### config.mk
export PLATFORM = ihp-sg13g2
export DESIGN_NAME = la_capture_reader
export DESIGN_NICKNAME = d
export VERILOG_FILES = /design/src/rtl/la_capture_reader.sv
export SDC_FILE = /design/constraint.sdc
export NUM_CORES = 1
export LEC_CHECK = 0
export ABC_AREA = 1
export BUFFER_PORTS_ARGS = -buffer_cell sg13g2_buf_2
export CAP_MARGIN = 5
export CORE_MARGIN = 24
export CORE_UTILIZATION = 61
export CTS_BUF_LIST = sg13g2_buf_2 sg13g2_buf_4 sg13g2_buf_8
export DETAILED_ROUTE_END_ITERATION = 12
export PLACE_DENSITY = 0.91
export SLEW_MARGIN = 20
export SYNTH_ARGS = -nofsm -noshare
export SYNTH_HDL_FRONTEND = slang
export SYNTH_SLANG_ARGS = --single-unit
### constraint.sdc
create_clock -name clk -period 2.24 [get_ports clk]
set_input_delay 0.56 -clock clk [delete_from_list [all_inputs] [get_ports clk]]
set_output_delay 0.56 -clock clk [all_outputs]
set_load 0.03 [all_outputs]
### src/rtl/la_capture_reader.sv
// Reads rd_len samples from the capture RAM, starting at start_addr and wrapping modulo 2**ADDR_WIDTH.
// Latency: first m_valid two clocks after the start edge; then one sample per clock while m_ready=1.
// Backpressure: a 2-entry buffer absorbs the RAM read latency; reads stall so that nothing is dropped or read twice.
//
// Ports:
//   clk, rst_n             : clock (also the RAM read clock), async active-low reset
//   start/start_addr/rd_len: readout request (start ignored while busy)
//   ram_raddr/ram_ren/ram_dout : RAM read port, data valid the cycle after ram_ren
//   m_data/m_valid/m_ready : sample stream toward the host formatter
//   busy, done             : readout in progress / one-cycle completion pulse
//   m_last                 : only when LA_RD_LAST_EN is defined; marks the final sample
module la_capture_reader #(
   parameter int ADDR_WIDTH = 12,
   parameter int DATA_WIDTH = 8
) (
   input  logic                  clk,
   input  logic                  rst_n,
   input  logic                  start,
   input  logic [ADDR_WIDTH-1:0] start_addr,
   input  logic [ADDR_WIDTH:0]   rd_len,
   output logic [ADDR_WIDTH-1:0] ram_raddr,
   output logic                  ram_ren,
   input  logic [DATA_WIDTH-1:0] ram_dout,
   output logic [DATA_WIDTH-1:0] m_data,
   output logic                  m_valid,
   input  logic                  m_ready,
   output logic                  busy,
   output logic                  done
`ifdef LA_RD_LAST_EN
   ,
   output logic                  m_last
`endif
);

   typedef enum logic [1:0] {IDLE, READ, DRAIN} state_t;

   state_t                state_q, state_d;
   logic [ADDR_WIDTH-1:0] ptr_q, ptr_d;
   logic [ADDR_WIDTH:0]   remain_q, remain_d;
   logic                  inflight_q, inflight_d;
   logic [DATA_WIDTH-1:0] buf0_q, buf0_d;
   logic [DATA_WIDTH-1:0] buf1_q, buf1_d;
   logic [1:0]            cnt_q, cnt_d;
   logic                  done_q, done_d;

   logic       accept;
   logic       issue;
   logic       final_head;
   logic [2:0] occ_after;

   // Head of the buffer is accepted this cycle.
   assign accept = (cnt_q != 2'd0) && m_ready;

   // Occupancy counts the sample leaving this cycle as gone; this is what
   // allows one read per clock when the consumer never stalls, while still
   // bounding buffered + in-flight samples to two after every edge.
   assign occ_after = {1'b0, cnt_q} + {2'b00, inflight_q} - {2'b00, accept};

   assign issue = (state_q == READ) && (remain_q != '0) && (occ_after < 3'd2);

   // In DRAIN with nothing in flight, a single buffered sample is the last one.
   assign final_head = (state_q == DRAIN) && !inflight_q && (cnt_q == 2'd1);

   assign ram_ren   = issue;
   assign ram_raddr = ptr_q;
   assign m_data    = buf0_q;
   assign m_valid   = (cnt_q != 2'd0);
   assign busy      = (state_q != IDLE);
   assign done      = done_q;
`ifdef LA_RD_LAST_EN
   assign m_last    = final_head;
`endif

   // Control FSM: next state, pointer and counters.
   always_comb begin
      state_d    = state_q;
      ptr_d      = ptr_q;
      remain_d   = remain_q;
      inflight_d = issue;
      done_d     = 1'b0;
      case (state_q)
         IDLE: begin
            if (start) begin
               if (rd_len == '0) begin
                  done_d = 1'b1;
               end else begin
                  remain_d = rd_len;
                  ptr_d    = start_addr;
                  state_d  = READ;
               end
            end
         end
         READ: begin
            if (issue) begin
               ptr_d    = ptr_q + ADDR_WIDTH'(1);
               remain_d = remain_q - (ADDR_WIDTH + 1)'(1);
               if (remain_q == (ADDR_WIDTH + 1)'(1)) begin
                  state_d = DRAIN;
               end
            end
         end
         DRAIN: begin
            if (final_head && accept) begin
               done_d  = 1'b1;
               state_d = IDLE;
            end
         end
         default: state_d = IDLE;
      endcase
   end

   // Two-entry buffer: buf0 is the head presented on m_data.
   always_comb begin
      buf0_d = buf0_q;
      buf1_d = buf1_q;
      cnt_d  = cnt_q;
      case ({inflight_q, accept})
         2'b10: begin
            if (cnt_q == 2'd0) begin
               buf0_d = ram_dout;
            end else begin
               buf1_d = ram_dout;
            end
            cnt_d = cnt_q + 2'd1;
         end
         2'b01: begin
            buf0_d = buf1_q;
            cnt_d  = cnt_q - 2'd1;
         end
         2'b11: begin
            // Capture and accept together: occupancy unchanged, order kept.
            if (cnt_q == 2'd1) begin
               buf0_d = ram_dout;
            end else begin
               buf0_d = buf1_q;
               buf1_d = ram_dout;
            end
         end
         default: ;
      endcase
   end

   always_ff @(posedge clk or negedge rst_n) begin
      if (!rst_n) begin
         state_q    <= IDLE;
         ptr_q      <= '0;
         remain_q   <= '0;
         inflight_q <= 1'b0;
         buf0_q     <= '0;
         buf1_q     <= '0;
         cnt_q      <= 2'd0;
         done_q     <= 1'b0;
      end else begin
         state_q    <= state_d;
         ptr_q      <= ptr_d;
         remain_q   <= remain_d;
         inflight_q <= inflight_d;
         buf0_q     <= buf0_d;
         buf1_q     <= buf1_d;
         cnt_q      <= cnt_d;
         done_q     <= done_d;
      end
   end

endmodule

==> results.yml, run 1 <==
layout:
  final_nets: 454
  diodes: 0
  final_util_pct: 74.4
  design_area_sq_mm: 0.00544
  syn2layout_area_growth_pct: 14.9
  drive_gt1_share_pct: 19.0
global_route:
  globalRouteTotalUtil_pct: 7.46
  grt_antenna_before_repair: 0
  first_global_vias: 2543
  grt_max_degree: 9
  grt.overflow.total: 0
  grt_pass1_wl_um: 15400
routing:
  antenna_left: 0
  drc: 0
  drt_iter0_drc: 170
  dr_total_vias: 2502
  routedWlPerCell_um: 23.2
  routed_wl_um: 9660
  viasPerCell: 6.01
  drtPass1Iterations: 4
logic_synthesis:
  avgSynthCellArea_sq_um: 14.2
  synth_comb_area_leader: "simple AND/OR/NAND/NOR gates"
  ys_seq_area_share_pct: 48.6
  synthCells: 333
  synthXorXnorAreaFrac_pct: 1.84
  ys_ff_latch: 47
  yosys_warnings: 1
  syn_area_sq_mm: 0.00473
  synthSimpleGateAreaFrac_pct: 22.7
  syn_nets: 370
  muxShareOfSynthArea_pct: 0
  ys_types: 25
  synth_compound_area_share_pct: 18.4
placement:
  pre_cts_slack_ns: 0.355
  gp_congestion: 0.523
  placed_area_sq_mm: 0.00530
  portBuffers: 60
  dp_hpwl_um: 7900
timing:
  fin_hold_ws_ns: 0.294
  rsz0062_at_grt: "no"
  skew_ns: 0.00649
  fin_crit_sh_pct: 76.8
  hold_viol: 0
  worst_slew_pin_slew_ns: 0.399
  max-slew-margin-rel_pct: 84.1
  finalSetupViolCount: 0
  fin_ws_ns: 0.520
  fin_setup_tns_ns: 0
  drv_fanout: 0
  fmax_mhz: 582
  fin_crit_ns: 1.72
  drv_slew: 0
cts:
  cts_tree: "built"
  clock_path_buffers: 2
  cts-buffers-inserted: 9
  cts-resized-gates: 0
  cts_setup_buffers: 0
  hold_buffers: 0
  h-tree-depth: 3
  cts-root-buf: "buf_4"
  path_clk_slew_ns: 0.04
  worstSkewPairLatency_ns: 0.23
  clock-sinks: 47
floorplanning:
  die_x_um: 136
  placementRows: 22
  n_tap_cell: 0
  ios: 61
  core_area_sq_mm: 0.00730
  die_y_um: 136
  dieArea_sq_mm: 0.0185
  start_util_pct: 64.8
worst_hold_path:
  hold_path_class: "reg -> reg"
  worstHoldStart: "cnt_q[1]"
worst_setup_path:
  criticalPathCategory: "reg -> out"
  worstPathRequired_ns: 1.68
  slowest_stage: "dfrbpq_1"
  crit_path_max_incr_delay_ns: 0.19
  setup.worst_path.start_class: "register"
  r2r_start: "state_q[1]"
  cp_top_family: "simple AND/OR/NAND/NOR gates"
  crit_buf_inv: 1
  path_max_fanout: 3
  cp-startpoint: "remain_q[3]"
  cp.arrival_ns: 1.16
  crit_path_end_kind: "output port"
  crit_chain: "nor2_1 -> nand2_1 -> nor2_1 -> nand3_1 -> nand2_1 -> nor2b_1 -> buf_2"
flow_run:
  max_cap_viol_count: 0
power:
  peakVddDrop_uv: 6890
  power_density_mw_per_mm2: 683
  p_leak_nw: 147
run_status:
  run_status: "finished clean"
[final cells by class]
type / instances / area [sq um]
clock buffers: 9 / 131
clock inverters: 1 / 5.44
fillers: 343 / 1870
inverters: 42 / 234
multi-input cells: 231 / 2030
flip-flops and latches: 47 / 2300
repair buffers: 86 / 733
[layout by cell type (no fill, tap or decap), drive strengths merged]
| cell | Yosys | routed |
|---|---|---|
| nand2b | 6 | 6 |
| nand4 | 4 | 4 |
| nand2 | 43 | 43 |
| nand3 | 11 | 11 |
| o21ai | 45 | 45 |
| nor3 | 8 | 8 |
| nor4 | 3 | 3 |
| inv | 42 | 43 |
| a22oi | 7 | 7 |
| buf | 13 | 95 |
| a21oi | 38 | 38 |
| dfrbpq | 47 | 47 |
| a21o | 3 | 3 |
| xnor2 | 6 | 6 |
| nand3b | 1 | 1 |
| nor2b | 4 | 4 |
| nor2 | 52 | 52 |
[registers in the layout, summed over array words and instances, names as in the netlist]
signal	count
ram_raddr	12
remain_q	13
m_data	8
state_q	2
cnt_q	2
buf1_q	8
inflight_q	1
done	1
[worst reg2reg max path: cells and delay by family (launching register included)]
family / cells / stage delay (ns)
and+or+nand+nor: 5 / 0.58
DFF: 1 / 0.25
AOI/OAI and AO/OA: 2 / 0.15
buffers and inverters: 3 / 0.47
[Yosys cell counts, drive strengths merged]
library cell	count	area, sq um
a21o	3	38.1
a21oi	38	350
a22oi	7	75.9
buf	13	165
dfrbpq	47	2300
inv	42	234
nand2	43	319
nand2b	6	59.9
nand3	11	99.8
nand3b	1	12.7
nand4	4	43.5
nor2	52	381
nor2b	4	36.3
nor3	8	87.1
nor4	3	32.7
o21ai	45	408
xnor2	6	87.1
[through the flow]
stage	instances	power, mW
after global placement	406	3.31
after floorplan	333	2.99
final	416	3.71
after detailed placement	406	3.40
after CTS	416	3.72
after global routing	416	3.97
[worst paths after layout]
kind	to	slack, ns	depth (start not counted)
worst min-delay path	cnt_q[1]	0.29	1
max in group asynchronous	ram_raddr[5]	1.17	3
worst max register to register	remain_q[5]	0.68	10
worst max-delay path	ram_ren	0.52	7
worst min register to register	cnt_q[1]	0.29	1
min in group asynchronous	buf1_q[6]	0.55	1
[power breakdown]
group	switching (mW)	internal, mW
Combinational	1.00	0.513
Clock	0.179	0.149
Sequential	0.172	1.70
Total	1.35	2.36
[cell families after synthesis]
group,Yosys count
AOI/OAI and AO/OA,93
xor gates and xnor gates,6
and+or+nand+nor,132
buffers and inverters,55
DFF,47
[layer usage]
layer   routed length [um]  vias to the layer above  track usage, %  share of wire, %
Metal5                   0                        -               0                 0
Metal4                 492                        0           0.279               5.1
Metal3                4080                       98            11.5                42
Metal2                5090                     1106            19.0                53
Metal1                   -                     1298               -                 -
No activity file was read; power rests on OpenSTA's default activity.
==> run 2: changes to the inputs <==
Settings changed: ABC_AREA 1 to 0, CORE_UTILIZATION 61 to 57, PLACE_DENSITY 0.91 to 0.86.
Clock period 2.24 ns to 1.6 ns, I/O delays scaled along.
==> run 2 against run 1 <==
  * Worst setup slack got worse by 0.42 ns
  * Cell count fell by 6.7%
  * Utilization fell by 3.7 points
  * Largest power group unchanged
  * Sequential power rose by 30%
  * Non-clock buffer count rose by 13
  * First-iteration DRC count rose by 23%
  * Largest cell class is now multi-input combinational cells
==> results.yml, run 2 <==
worst_setup_path:
  crit_path_end_kind: "output port"
  slowest_stage: "dfrbpq_1"
  cp.arrival_ns: 1.10
  crit_chain: "nor4_1 -> nand4_1 -> o21ai_1 -> nor2_1 -> buf_2"
  criticalPathCategory: "reg -> out"
  r2r_cells: 9
  path_max_fanout: 5
  crit_path_max_incr_delay_ns: 0.22
  worstPathRequired_ns: 1.20
  r2r_start: "remain_q[2]"
  cp-startpoint: "remain_q[2]"
  setup.worst_path.start_class: "register"
routing:
  drtPass1Iterations: 4
  routed_wl_um: 10700
  dr_wl_metal4_um: 407
  dr_total_vias: 2555
  drt_iter0_drc: 209
  dr_wl_metal3_um: 4750
  antenna_left: 0
  viasPerCell: 6.59
  drc: 0
  routedWlPerCell_um: 27.6
  wl_metal2_um: 5530
logic_synthesis:
  syn_area_sq_mm: 0.00486
  synth_common_cells: "47 x dfrbpq_1, 42 x o21ai_1, 27 x mux2_1"
  yosys_warnings: 1
  synthTopCellsByArea: "dfrbpq_1 47%, mux2_1 10%, o21ai_1 7.8%, a21oi_1 4.3%, nor2_1 3.0%"
  ys_types: 30
  synthCells: 296
  synth_most_common_cell: "dfrbpq_1"
  synth_top_area_share_pct: 47.4
  avgSynthCellArea_sq_um: 16.4
  yosys.area.top_type: "dfrbpq_1"
  ys_ff_latch: 47
  ys_seq_area_share_pct: 47.4
  ys.flop_type: "dfrbpq_1"
  syn_nets: 333
layout:
  diodes: 0
  mostFrequentLayoutCell: "buf_2"
  final_cell_mix: "63 x buf_2, 47 x dfrbpq_1, 42 x o21ai_1, 36 x buf_1, 27 x mux2_1"
  multi_input_area_sq_mm: 0.00232
  drive_gt1_share_pct: 19.8
  largest_reg_flops: 13
  syn2layout_area_growth_pct: 16.7
  largest-register: "remain_q"
  final_nets: 426
  instances_no_fill: 388
  regArea_sq_mm: 0.00230
  fillerInstances: 389
timing:
  fin_crit_ns: 1.50
  drv_slew: 0
  rsz0062_at_grt: "no"
  drv_fanout: 0
  skew_ns: 0.00651
  worst_slew_pin_slew_ns: 0.645
  fmax_mhz: 668
  fin_crit_sh_pct: 93.5
  max-slew-margin-rel_pct: 74.3
  finalSetupViolCount: 0
  hold_viol: 0
  fin_ws_ns: 0.104
  fin_hold_ws_ns: 0.302
cts:
  cts-root-buf: "buf_4"
  hold_buffers: 0
  path_clk_slew_ns: 0.05
  clock_path_buffers: 2
  cts-buffers-inserted: 9
  clock-sinks: 47
  worstSkewPairLatency_ns: 0.23
  cts_tree: "built"
  h-tree-depth: 3
placement:
  dp_hpwl_um: 8500
  pre_cts_slack_ns: -0.0200
  portBuffers: 60
  gp_congestion: 0.508
  numPlacedInstances: 377
flow_run:
  max_cap_viol_count: 0
floorplanning:
  core_area_sq_mm: 0.00801
  start_util_pct: 60.7
  die_x_um: 140
  ios: 61
  n_tap_cell: 0
  placementRows: 23
  dieArea_sq_mm: 0.0197
  die_y_um: 140
global_route:
  grt_max_degree: 9
  globalRouteTotalUtil_pct: 7.53
  first_global_vias: 2637
  grt_antenna_before_repair: 0
  grt.overflow.total: 0
  grt_pass1_wl_um: 16600
power:
  p_leak_nw: 177
  power_density_mw_per_mm2: 775
  peakVddDrop_uv: 9750
  p_total_mw: 4.40
worst_hold_path:
  hold_path_class: "reg -> reg"
  holdPathStages: 2
  worstHoldStart: "ram_raddr[3]"
run_status:
  run_status: "finished clean"
run 2: cell count changes in the layout (fill, tap and decap cells not counted), moves of 4 or more:
cell     previous run  this run
a21oi_1            37        23
a22oi_1             7        13
and2_1              0         4
and3_1              0         5
buf_1              26        36
inv_1              40        16
mux2_1              0        27
nand2_1            41        17
nor2_1             51        19
or2_1               0         5
xnor2_1             6         0
run 2: final timing paths:
path	endpoint	slack (ns)
worst min register to register	ram_raddr[3]	0.30
max in group asynchronous	remain_q[9]	0.79
min in group asynchronous	m_data[7]	0.41
worst min-delay path	ram_raddr[3]	0.30
worst max register to register	ram_raddr[8]	0.15
worst max-delay path	ram_ren	0.10
run 2: critical path: cells and delay by family (launching register included):
family                 cells  cell delay [ns]
buffers and inverters      1             0.12
AO/OA/AOI/OAI              1             0.10
flip-flops                 1             0.22
AND/OR/NAND/NOR            3             0.42
run 2: power breakdown:
part           internal (mW)  switching [mW]  total, mW
combinational          0.669           0.833       1.50
sequential              2.18           0.250       2.43
clock                  0.209           0.252      0.461
total                   3.06            1.34       4.40
run 2: cell families (layout without fill, tap and decap cells):
group	after synthesis	count (layout)	share of synthesized area, %
simple gates	101	101	19.3
xor+xnor	1	1	0.299
mux	27	27	10.1
compound gates	88	88	17.8
buf+inv	32	124	5.15
flops	47	47	47.4
run 2: metrics by stage:
stage | utilization [%] | TNS (ns) | instance area (sq um)
after global placement | 68.9 | 0 | 5520
after CTS | 70.7 | 0 | 5660
after detailed placement | 68.9 | -0.0228 | 5520
after global routing | 70.8 | 0 | 5670
after floorplan | - | 0 | 4860
final | 70.8 | 0 | 5670
run 2: routing by layer:
| layer | share of wire [%] | global-route usage, % |
|---|---|---|
| Metal3 | 44 | 11.7 |
| Metal4 | 3.8 | 0.0939 |
| Metal2 | 52 | 19.2 |
| Metal5 | 0.24 | 0 |
run 2: final cells by class:
class | instances | share of cell area [%]
clock inverter | 1 | 0.0960
sequential | 47 | 40.6
inverter | 15 | 1.44
clock buffer | 9 | 2.30
timing repair buffer | 99 | 14.7
multi-input combinational | 217 | 40.9
run 2: repair_timing:
item,4_1_cts,5_1_grt
gates resized for setup,1,1
setup buffers,0,1
pin swaps,0,1
setup endpoints to repair,1,1
hold endpoints to repair,0,0
